$ cat config.mk
export PLATFORM = ihp-sg13g2
export DESIGN_NAME = uart_transmit
export DESIGN_NICKNAME = d
export VERILOG_FILES = /design/src/rtl/uart_transmit.sv
export SDC_FILE = /design/constraint.sdc
export NUM_CORES = 1
export LEC_CHECK = 0
export ABC_AREA = 0
export BUFFER_PORTS_ARGS = -buffer_cell sg13g2_buf_1
export CORE_MARGIN = 20
export CORE_UTILIZATION = 40
export CTS_CLUSTER_SIZE = 4
export DETAILED_ROUTE_END_ITERATION = 6
export GPL_TIMING_DRIVEN = 0
export PLACE_DENSITY = 0.55
export SETUP_SLACK_MARGIN = 0.15
export SLEW_MARGIN = 5
export SYNTH_ARGS = -nofsm -noshare
export SYNTH_HDL_FRONTEND = slang
export SYNTH_SLANG_ARGS = --single-unit
$ cat constraint.sdc
create_clock -name clk -period 2.3 [get_ports clk]
set_input_delay 0.46 -clock clk [delete_from_list [all_inputs] [get_ports clk]]
set_output_delay 0.46 -clock clk [all_outputs]
set_load 0.01 [all_outputs]
$ cat src/rtl/uart_transmit.sv
// rtl/uart_transmit.sv - UART transmitter: frames one byte per Load strobe and shifts it out on transfer
//
// Purpose: serial transmitter for the processor-to-serial path. A byte is framed
// as start bit, 7 or 8 data bits LSB first, optional parity, then stop bits,
// padded with 1s to FRAME_BITS bit times. Each bit time lasts k clocks.
//
// Ports:
//   clk       in   1   system clock, rising edge
//   reset     in   1   asynchronous active-low reset
//   Load      in   1   write strobe, byte accepted when Load=1 and txrdy=1
//   out_port  in   8   byte to transmit
//   eight     in   1   1 = 8 data bits, 0 = 7 data bits (out_port[6:0])
//   pen       in   1   parity enable
//   ohel      in   1   parity sense, 1 = odd, 0 = even
//   k         in   KW  clocks per bit time (0 behaves as 1)
//   txrdy     out  1   1 = idle and ready for Load
//   transfer  out  1   serial line, idles high
//
// Configuration macro: UART_TX_LOAD_EDGE_EN
//   defined   - accept only on a 0->1 transition of Load while idle
//   undefined - level-sensitive acceptance (Load held high sends back-to-back frames)

module uart_transmit #(
    parameter int FRAME_BITS = 11,
    parameter int KW         = 20
) (
    input  logic          clk,
    input  logic          reset,
    input  logic          Load,
    input  logic [7:0]    out_port,
    input  logic          eight,
    input  logic          pen,
    input  logic          ohel,
    input  logic [KW-1:0] k,
    output logic          txrdy,
    output logic          transfer
);

    typedef enum logic {IDLE, BUSY} state_t;

    localparam logic [3:0] LAST_BIT = 4'(FRAME_BITS - 1);

    state_t                state;
    logic [FRAME_BITS-1:0] shift_reg;
    logic [KW-1:0]         baud_cnt;
    logic [KW-1:0]         k_lat;
    logic [3:0]            bit_cnt;
    logic                  start_pending;
    logic                  accept;
    logic                  parity;
    logic [FRAME_BITS-1:0] frame;
    logic [KW-1:0]         k_eff;

`ifdef UART_TX_LOAD_EDGE_EN
    logic load_prev;

    always_ff @(posedge clk or negedge reset) begin
        if (!reset) begin
            load_prev <= 1'b0;
        end else begin
            load_prev <= Load;
        end
    end

    // A rising edge seen while BUSY is simply not acted upon, so it is dropped.
    assign accept = Load & ~load_prev;
`else
    assign accept = Load;
`endif

    // Frame image, bit 0 goes out first. Unused slots stay 1 (stop level).
    always_comb begin
        parity = (eight ? ^out_port : ^out_port[6:0]) ^ ohel;
        frame    = '1;
        frame[0] = 1'b0;
        if (eight) begin
            frame[8:1] = out_port;
            if (pen) begin
                frame[9] = parity;
            end
        end else begin
            frame[7:1] = out_port[6:0];
            if (pen) begin
                frame[8] = parity;
            end
        end
        k_eff = (k == '0) ? KW'(1) : k;
    end

    // The baud counter is preloaded to its terminal value on accept so that the
    // start bit is driven on the very next edge; start_pending marks that first
    // shift so bit_cnt always names the bit currently on the line.
    always_ff @(posedge clk or negedge reset) begin
        if (!reset) begin
            state         <= IDLE;
            shift_reg     <= '1;
            baud_cnt      <= '0;
            bit_cnt       <= '0;
            k_lat         <= KW'(1);
            start_pending <= 1'b0;
            txrdy         <= 1'b1;
            transfer      <= 1'b1;
        end else begin
            case (state)
                IDLE: begin
                    transfer <= 1'b1;
                    txrdy    <= 1'b1;
                    if (accept) begin
                        shift_reg     <= frame;
                        k_lat         <= k_eff;
                        baud_cnt      <= k_eff - KW'(1);
                        bit_cnt       <= '0;
                        start_pending <= 1'b1;
                        txrdy         <= 1'b0;
                        state         <= BUSY;
                    end
                end
                BUSY: begin
                    if (baud_cnt == k_lat - KW'(1)) begin
                        baud_cnt <= '0;
                        if (start_pending) begin
                            start_pending <= 1'b0;
                            transfer      <= shift_reg[0];
                            shift_reg     <= {1'b1, shift_reg[FRAME_BITS-1:1]};
                        end else if (bit_cnt == LAST_BIT) begin
                            transfer  <= 1'b1;
                            txrdy     <= 1'b1;
                            shift_reg <= '1;
                            state     <= IDLE;
                        end else begin
                            bit_cnt   <= bit_cnt + 4'd1;
                            transfer  <= shift_reg[0];
                            shift_reg <= {1'b1, shift_reg[FRAME_BITS-1:1]};
                        end
                    end else begin
                        baud_cnt <= baud_cnt + KW'(1);
                    end
                end
                default: state <= IDLE;
            endcase
        end
    end

endmodule

# Word-level counts from Yosys, hierarchy flattened
# Index checks and enable logic that the tools add are counted.
# classes
n_addsub	4
n_reduce_logical	7
mux	35
bitwise	2
eq_ne	7
# ops
cell	count
$mux W20	3
$pmux W20 S2	1
$sub A20 B1 Y20 const B	2
$mux W11	2
$pmux W11 S2	1
$add A20 B1 Y20 const B	1
$eq A20 B20 Y1	1
$logic_not A20 Y1	1
$mux W10	2
$mux W1	16
$mux W4	4
$mux W8	1
$pmux W1 S2	4
$pmux W4 S2	1
$reduce_xor A8 Y1	1
$reduce_xor A7 Y1	1
$ne A2 B2 Y1 const B	3
$add A4 B1 Y4 const B	1
$eq A4 B4 Y1 const B	1
$ne A2 B1 Y1 const B	2
$reduce_and A2 Y1	2
$reduce_and A4 Y1	1
$reduce_and A3 Y1	1
$not A1 Y1	1
$xor A1 B1 Y1	1
# word_totals
out_inout_bits	2
in_bits	34
ff_bits	59
elab_cells	63

# Logic depth before layout (Yosys ltp)
# Gate-level depths: netlist of the first run.
# depth
word_depth	7
ltp_mapped	12
ltp_nobuf	8

# Least setup slack after synthesis of the first run
# No wires, ideal clock.
# synth_path
path_type	flip-flop to flip-flop
from	register baud_cnt[0]
to	register baud_cnt[19]
period_less_slack_ns	1.771
arrival_time_ns	1.643
path_slack_ns	0.529
setup_time_ns	0.129
n_path_buf	4
required_ns	2.171
stages_incl_launch_ff	13
cell_sequence	dfrbpq_1 > buf_2 > and4_1 > buf_1 > and4_1 > and2_1 > buf_1 > nand4_1 > buf_2 > nor3_1 > nand4_1 > xor2_1 > o21ai_1
# synth_between
elab_chain_len	3
elab_cells_between_ends	4
classes_between	add/sub: 1; eq/ne: 1; mux: 2
# synth_rtl
element	line_no	text
from (decl)	45	logic [KW-1:0] baud_cnt;
from (signal assigned)	111	baud_cnt <= k_eff - KW'(1);
from (signal assigned)	136	baud_cnt <= baud_cnt + KW'(1);
$add A20 B1 Y20 or $eq A20 B20 Y1 (tied branches)	136, 119	
$mux W20 *	119	if (baud_cnt == k_lat - KW'(1)) begin
$pmux W20 S2 *	104	case (state)
# Mark *: on every way between the ends. The rest lies on a longest branch, timed or not.
# A chain may end at the register's enable or synchronous reset.

# Worst setup path in the final report of the first run
# layout_path
from	register k_lat[1]
to	register shift_reg[1]
# layout_between
elab_chain_len	4
# layout_rtl
element	line_no	text
from (decl)	46	logic [KW-1:0] k_lat;
from (signal assigned)	110	k_lat <= k_eff;
$sub A20 B1 Y20	119	
$eq A20 B20 Y1	119	
$ne A2 B1 Y1 (no source line)	n/a	
$reduce_and A2 Y1 (no source line)	n/a	
to (signal assigned)	109	shift_reg <= frame;
to (signal assigned)	124	shift_reg <= {1'b1, shift_reg[FRAME_BITS-1:1]};
to (signal assigned)	133	shift_reg <= {1'b1, shift_reg[FRAME_BITS-1:1]};
to (decl)	44	logic [FRAME_BITS-1:0] shift_reg;
# No other way between the ends.

==> results of run 1 <==
[per-stage QoR]
step	worst slack, ns	total power [mW]	area (µm²)	setup TNS [ns]
after floorplan	0.529	1.69	7460	0
after global placement	0.00346	1.77	7700	0
after detailed placement	-0.322	1.79	7940	-2.99
after CTS	0.151	2.66	8500	0
after global routing	0.163	2.74	8630	0
final	0.273	2.65	8630	0
[cell usage after synthesis, types with 10 or more instances]
cell and instances:
dfrbpq_1 58, o21ai_1 50, nand2_1 42, buf_1 31, xnor2_1 31, nor2_1 26, mux2_1 23, nand3_1 23
a21oi_1 22, xor2_1 20, nor4_1 18, nor3_1 17, nor2b_1 16, inv_1 15, nand2b_1 13, a221oi_1 12
a21o_1 11, nand4_1 10
[per-layer routing]
metal	GRT usage	wire, µm	share of wire	up-vias
Metal5	0	0	0	-
Metal4	0.000733	716	0.039	0
Metal3	0.129	8190	0.45	118
Metal2	0.197	9240	0.51	1907
Metal1	-	-	-	2013
[cell type report]
type,instances,area (µm²),share of cell area
multi-input combinational,383,4230,0.490
sequential,58,2840,0.330
timing repair buffer,82,644,0.0747
buffer,45,401,0.0465
clock buffer,17,392,0.0454
inverter,15,81.6,0.00947
clock inverter,6,32.7,0.00379
[final timing paths]
| path | slack [ns] | to |
|---|---|---|
| setup reg to reg | 0.27 | shift_reg[1] |
| hold / removal | 0.29 | transfer |
| min in group asynchronous | 0.66 | shift_reg[6] |
| setup / recovery | 0.27 | shift_reg[1] |
| hold reg to reg | 0.29 | transfer |
| max in group asynchronous | 1.30 | baud_cnt[10] |
[worst min-delay path, delay by kind of cell, from the launching register on]
| family | cells | cell delay, ns |
|---|---|---|
| AOI/OAI and AO/OA | 1 | 0.05 |
| and+or+nand+nor | 1 | 0.03 |
| DFF | 1 | 0.17 |
[timing repair]
| action | CTS | global route |
|---|---|---|
| pin swaps | 4 | 9 |
| setup buffers | 7 | 10 |
| endpoints found under the setup margin | 34 | 27 |
| resized for setup | 10 | 12 |
| cloned | 0 | 0 |
[power by group through the flow]
stage                     registers (mW)  logic, mW  clock network [mW]
after floorplan                     1.46      0.224                   0
after global placement              1.47      0.302                   0
after detailed placement            1.47      0.316                   0
after CTS                           1.46      0.326               0.874
after global routing                1.46      0.363               0.915
final                               1.46      0.332               0.858
[cell usage in the layout (no fill, tap or decap), types with 15 or more instances in the layout]
master	synthesis	routed
buf_1	31	101
xor2_1	20	20
buf_8	2	19
buf_2	9	17
nor2_1	26	26
nand3_1	23	23
nor2b_1	16	16
mux2_1	23	23
o21ai_1	50	50
dfrbpq_1	58	56
inv_1	15	21
nor3_1	17	15
xnor2_1	31	31
nand2_1	42	42
a21oi_1	22	22
[cells by family (layout without fill, tap and decap cells)]
family,count (synthesis),in the layout,synth area share
AO/OA/AOI/OAI,100,100,0.137
flip-flops,58,58,0.381
multiplexers,23,23,0.0559
AND/OR/NAND/NOR,209,209,0.263
XOR/XNOR,51,51,0.0992
buffers and inverters,60,165,0.0642
==> impl_metrics.csv, run 1 <==
group,metric,value,unit
outcome,status,"complete, but fails checks",
outcome,violations,"fanout limit",
finish,syn2layout_area_growth,15.6,%
clock_network,clkTransAtPathRegs,0.03,ns
timing,finalCritPeriodShare,0.881,
worst_setup_path,crit_arrival,2.22,ns
floorplan,die_w,177,µm
worst_setup_path,crit_cells,12,
clock_network,cts.htree.levels,4,
power_and_ir_drop,p_seq_frac,0.551,
floorplan,initial_utilization,0.414,
timing,slew_headroom,0.803,
worst_setup_path,slowest_delay,0.26,ns
power_and_ir_drop,clkPwrFrac,0.324,
synthesis,yosysTopAreaCellShare,0.381,
floorplan,ioPinCount,36,
floorplan,well_tap_count,0,
worst_setup_path,reg2reg_from,"k_lat[1]",
clock_network,insertion_delay,0.34,ns
flow_run,drv_cap,0,
clock_network,numCtsBuffers,17,
power_and_ir_drop,peakVddDrop,2490,µV
finish,final_core_util,0.478,
synthesis,synth.cell_area,7460,µm²
grt,grt_pass1_wl,27400,µm
route,post_drt_via_cell_ratio,6.66,
synthesis,ys_seq_area_frac,0.381,
worst_setup_path,crit_fanout,8,
timing,max_slew.worst_pin.slew,0.494,ns
placement,io_buffer_count,33,
route,drt_first_iter_violations,224,
route,dr.pass1.iters,4,
worst_setup_path,cp_slowest_cell,"or4_2",
power_and_ir_drop,combPwrFrac,0.125,
grt,antenna_found_initial,0,
clock_network,hold_buffers,0,
clock_network,cts_tree,"built",
power_and_ir_drop,p_switching,537,µW
clock_network,clock-sinks,58,
route,antenna_left,0,
power_and_ir_drop,intPower,2.11,mW
finish,nets,636,
power_and_ir_drop,cellLeakagePower,623,nW
timing,clock_skew,0.0111,ns
power_and_ir_drop,power.density,307,nW/µm²
timing,fmax,0.493,GHz
floorplan,die-height,177,µm
finish,stdcell_count,606,
timing,setup_viol_count_final,0,
route,drc,0,
worst_setup_path,critPathCaptureType,"flop",
synthesis,yosys_register_bits,58,
worst_setup_path,crit_required,2.49,ns
synthesis,synth_top_area_cell,"dfrbpq_1",
hold_path,hold_path_depth,2,
timing,drv_fanout,1,
timing,whs,0.295,ns
hold_path,min_from,"transfer",
synthesis,synth_nets,535,
worst_setup_path,rr_worst_depth,12,
synthesis,synth_area_per_cell,14.9,µm²
worst_setup_path,crit_family,"simple AND/OR/NAND/NOR gates",
grt,grt_pass1_vias,3952,
floorplan,die_area,31200,µm²
placement,globalplace.congestion,0.496,
power_and_ir_drop,swShare,0.203,
timing,grt_setup_unrepaired,"false",
worst_setup_path,cp_cell_sequence,"nand2b_2, or4_1, buf_2, or4_2, a221oi_1, o21ai_1, nor3_1, buf_2, buf_4, buf_2, buf_4, a221oi_1",
finish,drive_gt1_frac,0.0990,
route,routed_wl,18100,µm
hold_path,hp-class,"reg -> reg",
clock_network,clk_path_buf_depth,2,
finish,n_fill_cell,1115,
grt,grt_usage,0.0797,
placement,dp_cells,566,
synthesis,synthCells,501,
grt,grt_remaining_overflow,0,
synthesis,ys.flop_type,"dfrbpq_1",
timing,hold_violations,0,
worst_setup_path,crit_buf_inv,5,
placement,dp_hpwl,13700,µm
worst_setup_path,cp-start-kind,"flop",
worst_setup_path,startpoint,"k_lat[1]",
grt,grt_max_degree,17,
clock_network,cts_root_buf,"buf_4",
worst_setup_path,critPathKind,"reg -> reg",
synthesis,synthTopCellsByArea,"dfrbpq_1, o21ai_1, xnor2_1, mux2_1, nand2_1",
route,avgRoutedWirePerCell,29.9,µm
floorplan,coreArea,18000,µm²
timing,slew_viol_final,0,
synthesis,synth.distinct_cells,32,
synthesis,yosysWarnings,1,
finish,diodes,0,
worst_setup_path,crit_path_frequent_cell,"buf_2",
timing,final.min_clock_period,2.03,ns
route,vias,4038,
floorplan,num_rows,35,
Note: power is estimated with default switching activity, not from simulation.
==> inputs of run 2 (changes only) <==
- CORE_MARGIN: 20 -> not set
==> impl_metrics.csv, run 2 (synthesized netlist as in run 1, its figures left out) <==
group,metric,value,unit
timing,grt_setup_unrepaired,"false",
worst_setup_path,slowest_delay,0.19,ns
timing,final.setup.tns,0,ns
placement,post-place-ws,-0.345,ns
placement,dpl_cell_area,7940,µm²
timing,drv_fanout,1,
worst_setup_path,rr_worst_depth,14,
route,antenna_left,0,
floorplan,die_w,172,µm
outcome,status,"complete, but fails checks",
finish,seqCellArea,2850,µm²
placement,dp_cells,566,
grt,grt_usage,0.0853,
route,drc,0,
clock_network,clock-sinks,58,
worst_setup_path,reg2reg_from,"k_lat[3]",
grt,grt_pass1_vias,3938,
worst_setup_path,startpoint,"k_lat[3]",
timing,max_slew.worst_pin.slew,0.482,ns
worst_setup_path,cp_cell_sequence,"buf_8, nor4_2, buf_2, nor2b_1, nand4_1, a221oi_1, buf_2, or4_1, nor3_2, buf_2, buf_4, buf_2, buf_4, a221oi_1",
worst_setup_path,crit_fanout,8,
worst_setup_path,crit_cells,14,
power_and_ir_drop,power.density,305,nW/µm²
timing,fmax,0.494,GHz
finish,drive_gt1_frac,0.100,
timing,clock_skew,0.00799,ns
finish,multi_input_area,4240,µm²
worst_setup_path,crit_family,"buffers and inverters",
placement,globalplace.congestion,0.475,
floorplan,initial_utilization,0.414,
flow_run,drv_cap,0,
floorplan,ioPinCount,36,
finish,stdcell_count,610,
timing,whs,0.299,ns
grt,grt_remaining_overflow,0,
worst_setup_path,r2r_end,"shift_reg[6]",
worst_setup_path,crit_path_frequent_cell,"buf_2",
timing,slew_headroom,0.808,
outcome,violations,"fanout limit",
grt,antenna_found_initial,0,
worst_setup_path,critPathCaptureType,"flop",
route,drt_first_iter_violations,246,
finish,diodes,0,
route,routed_wl,17900,µm
clock_network,cts.htree.levels,4,
finish,nets,640,
power_and_ir_drop,finalPower,2.64,mW
floorplan,die-height,172,µm
power_and_ir_drop,cellLeakagePower,624,nW
clock_network,hold_buffers,0,
worst_setup_path,cp-start-kind,"flop",
floorplan,coreArea,18000,µm²
route,avgRoutedWirePerCell,29.4,µm
timing,setup_viol_count_final,0,
floorplan,well_tap_count,0,
finish,finalInstanceArea,8650,µm²
floorplan,num_rows,35,
grt,grt_max_degree,17,
clock_network,clk_path_buf_depth,2,
worst_setup_path,crit_buf_inv,7,
timing,slew_viol_final,0,
placement,io_buffer_count,33,
timing,final.min_clock_period,2.03,ns
worst_setup_path,rrSetupSlack,0.27,ns
clock_network,cts_root_buf,"buf_4",
timing,hold_violations,0,
route,post_drt_via_cell_ratio,6.53,
timing,finalCritPeriodShare,0.881,
worst_setup_path,crit_required,2.49,ns
clock_network,cts_tree,"built",
worst_setup_path,crit_arrival,2.21,ns
route,vias,3982,
clock_network,numCtsBuffers,17,
finish,syn2layout_area_growth,15.8,%
clock_network,insertion_delay,0.33,ns
worst_setup_path,crit_path_end,"shift_reg[6]",
finish,final_core_util,0.479,
worst_setup_path,critPathKind,"reg -> reg",
finish,layout_common_cells,"buf_1, dfrbpq_1, o21ai_1",
hold_path,hp-class,"reg -> reg",
finish,n_fill_cell,1105,
grt,grt_pass1_wl,27600,µm
finish,final_common_cell,"buf_1",
route,dr.pass1.iters,4,
clock_network,clkTransAtPathRegs,0.03,ns
floorplan,die_area,29400,µm²
placement,dp_hpwl,13800,µm
worst_setup_path,cp_slowest_cell,"nand4_1",
power_and_ir_drop,peakVddDrop,2770,µV
timing,worst_slack,0.274,ns
==> run 2: changes by cell type in the layout (fill, tap and decap cells not counted) <==
cell,before,now
buf_1,101,106
buf_8,19,18
dfrbpq_1,56,55
dfrbpq_2,2,3
nor3_1,15,14
nor3_2,2,3
==> run 2: how the worst min path moves through the flow <==
| stage | end | startpoint | cells after the start |
|---|---|---|---|
| global route | shift_reg[5] | out_port[4] | 2 |
| finish | shift_reg[9] | shift_reg[9] | 2 |
| floorplan | shift_reg[9] | shift_reg[9] | 2 |
| detailed placement | txrdy | txrdy | 2 |
| CTS | shift_reg[5] | out_port[4] | 2 |
| global placement | shift_reg[9] | shift_reg[9] | 2 |
==> run 2: timing repair <==
| item | 4_1_cts | 5_1_grt |
|---|---|---|
| setup endpoints to repair | 35 | 26 |
| pin swaps | 8 | 7 |
| setup buffers | 11 | 10 |
| resized for setup | 11 | 12 |
| cloned | 0 | 0 |
==> run 2: cell type report <==
| cell class | instances | area share |
|---|---|---|
| clock inverters | 6 | 0.00378 |
| inverters | 15 | 0.00944 |
| clock buffers | 17 | 0.0453 |
| flip-flops and latches | 58 | 0.329 |
| multi-input cells | 383 | 0.490 |
| plain buffers | 45 | 0.0464 |
| repair buffers | 86 | 0.0760 |
==> run 2: power by group <==
| part | internal [mW] | total (mW) | switching, mW |
|---|---|---|---|
| logic | 0.145 | 0.330 | 0.185 |
| registers | 1.43 | 1.46 | 0.0258 |
| clock network | 0.531 | 0.851 | 0.320 |
==> run 2: tightest hold or removal path: stages, from the launching register on <==
cell and delay [ns]:
dfrbpq_1 0.18, nand2_1 0.04, o21ai_1 0.05
==> run 2: routing by layer <==
metal / GRT usage / routed length [µm] / vias up
Metal1: - / - / 2025
Metal2: 0.209 / 9130 / 1809
Metal3: 0.138 / 7970 / 148
Metal4: 0.00231 / 843 / 0
Metal5: 0 / 0 / -
==> inputs of run 3 (changes only) <==
- CORE_UTILIZATION: 40 -> 35
- PLACE_DENSITY: 0.55 -> 0.5
==> impl_metrics.csv, run 3 (synthesized netlist as in run 1, its figures left out) <==
group,metric,value,unit
timing,fmax,0.484,GHz
power_and_ir_drop,power.density,362,nW/µm²
worst_setup_path,crit_required,2.45,ns
finish,layout_common_cells,"buf_1, dfrbpq_1, o21ai_1",
timing,finalCritPeriodShare,0.898,
route,metal2Wirelength,9390,µm
placement,post-place-ws,-0.335,ns
outcome,status,"complete, but fails checks",
worst_setup_path,cp_cell_sequence,"nand2b_2, or4_1, buf_2, buf_2, nor4_1, a221oi_1, or4_1, nor3_1, buf_2, buf_4, buf_2, buf_4, a221oi_1",
hold_path,min_from,"shift_reg[9]",
route,metal3WireLength,8270,µm
finish,syn2layout_area_growth,20.2,%
clock_network,numCtsBuffers,17,
grt,antenna_found_initial,0,
worst_setup_path,cp-start-kind,"flop",
timing,setup_viol_count_final,0,
floorplan,die-height,181,µm
floorplan,coreArea,20900,µm²
floorplan,die_area,32800,µm²
finish,diodes,0,
worst_setup_path,r2r_end,"shift_reg[6]",
hold_path,hp-class,"reg -> reg",
worst_setup_path,slowest_delay,0.24,ns
grt,grt_pass1_vias,3926,
grt,grt_pass1_wl,27700,µm
worst_setup_path,crit_buf_inv,6,
power_and_ir_drop,peakVddDrop,4460,µV
clock_network,clock-sinks,58,
clock_network,clkTransAtPathRegs,0.03,ns
timing,slew_headroom,0.790,
hold_path,hold_path_depth,2,
worst_setup_path,critPathCaptureType,"flop",
route,drc,0,
grt,grt_usage,0.0761,
floorplan,ioPinCount,36,
timing,drv_fanout,1,
worst_setup_path,rr_worst_depth,13,
finish,final_common_cell,"buf_1",
clock_network,cts_root_buf,"buf_8",
placement,dp_cells,566,
grt,grt_max_degree,17,
timing,worst_slack,0.235,ns
grt,grt_remaining_overflow,0,
floorplan,num_rows,38,
timing,clock_skew,0.00528,ns
route,antenna_left,0,
timing,slew_viol_final,0,
worst_setup_path,crit_arrival,2.22,ns
clock_network,insertion_delay,0.29,ns
route,routed.top_layer,"Metal4",
route,vias,3983,
finish,stdcell_count,606,
worst_setup_path,crit_path_frequent_cell,"buf_2",
finish,drive_gt1_frac,0.0957,
power_and_ir_drop,cellLeakagePower,791,nW
floorplan,die_w,181,µm
timing,final.min_clock_period,2.07,ns
clock_network,cts_tree,"built",
worst_setup_path,crit_cells,13,
worst_setup_path,cp_slowest_cell,"or4_1",
timing,grt_setup_unrepaired,"true",
worst_setup_path,crit_family,"simple AND/OR/NAND/NOR gates",
placement,globalplace.congestion,0.484,
hold_path,hold_path_end,"shift_reg[9]",
route,avgRoutedWirePerCell,30.1,µm
timing,hold_violations,0,
placement,io_buffer_count,33,
placement,dp_hpwl,13800,µm
worst_setup_path,crit_fanout,8,
route,dr.pass1.iters,4,
finish,n_fill_cell,1314,
floorplan,initial_utilization,0.357,
route,routed_wl,18200,µm
route,post_drt_via_cell_ratio,6.57,
worst_setup_path,rrSetupSlack,0.23,ns
clock_network,clk_path_buf_depth,2,
outcome,violations,"fanout limit",
finish,nets,636,
floorplan,well_tap_count,0,
route,route.metal4.wl,586,µm
timing,max_slew.worst_pin.slew,0.528,ns
worst_setup_path,critPathKind,"reg -> reg",
worst_setup_path,reg2reg_from,"k_lat[1]",
route,drt_first_iter_violations,225,
clock_network,cts.htree.levels,4,
flow_run,drv_cap,0,
run 3: worst max-delay path by stage:
stage                startpoint            to  slack (ns)
floorplan           baud_cnt[0]  baud_cnt[19]        0.53
global placement       k_lat[3]  baud_cnt[18]       -0.01
detailed placement     k_lat[1]  baud_cnt[18]       -0.34
CTS                    k_lat[1]  shift_reg[6]        0.17
global route          k_lat[11]  shift_reg[6]        0.12
finish                 k_lat[1]  shift_reg[6]        0.23
run 3: worst min-delay path, stage by stage, from the launching register on:
cell and delay [ns]:
dfrbpq_1 0.17, nand2_1 0.03, o21ai_1 0.05
run 3: stage by stage:
| step | setup TNS (ns) | instance area, µm² | total power, mW | hold slack (ns) | util |
|---|---|---|---|---|---|
| global placement | -0.0184 | 7700 | 1.78 | 0.286 | 0.369 |
| global route | 0 | 8970 | 3.36 | 0.310 | 0.430 |
| finish | 0 | 8970 | 3.25 | 0.290 | 0.430 |
| floorplan | 0 | 7460 | 1.69 | 0.271 | - |
| CTS | 0 | 8860 | 3.26 | 0.296 | 0.424 |
| detailed placement | -3.42 | 7940 | 1.79 | 0.287 | 0.380 |
run 3: power by group:
| part | internal, mW | switching (mW) |
|---|---|---|
| sequential | 1.43 | 0.0247 |
| combinational | 0.146 | 0.191 |
| clock | 1.05 | 0.408 |
run 3: layout make-up:
class	instances	area (µm²)	area share
clock buffers	17	749	0.0835
repair buffers	82	642	0.0716
plain buffers	45	401	0.0447
flip-flops and latches	58	2840	0.317
inverters	15	81.6	0.00910
clock inverters	6	32.7	0.00364
multi-input cells	383	4220	0.470
run 3: layer usage:
metal,global-route usage,up-vias
Metal1,-,2025
Metal2,0.189,1870
Metal3,0.123,88
Metal4,0.000547,0
Metal5,0,-
run 3: repair_timing:
item                       in CTS  in global routing
hold endpoints to repair        0                  0
setup buffers                  10                  7
resized for setup               8                 11
pin swaps                       8                  6
setup endpoints to repair      33                 24
hold buffers                    0                  0
cloned                          0                  0
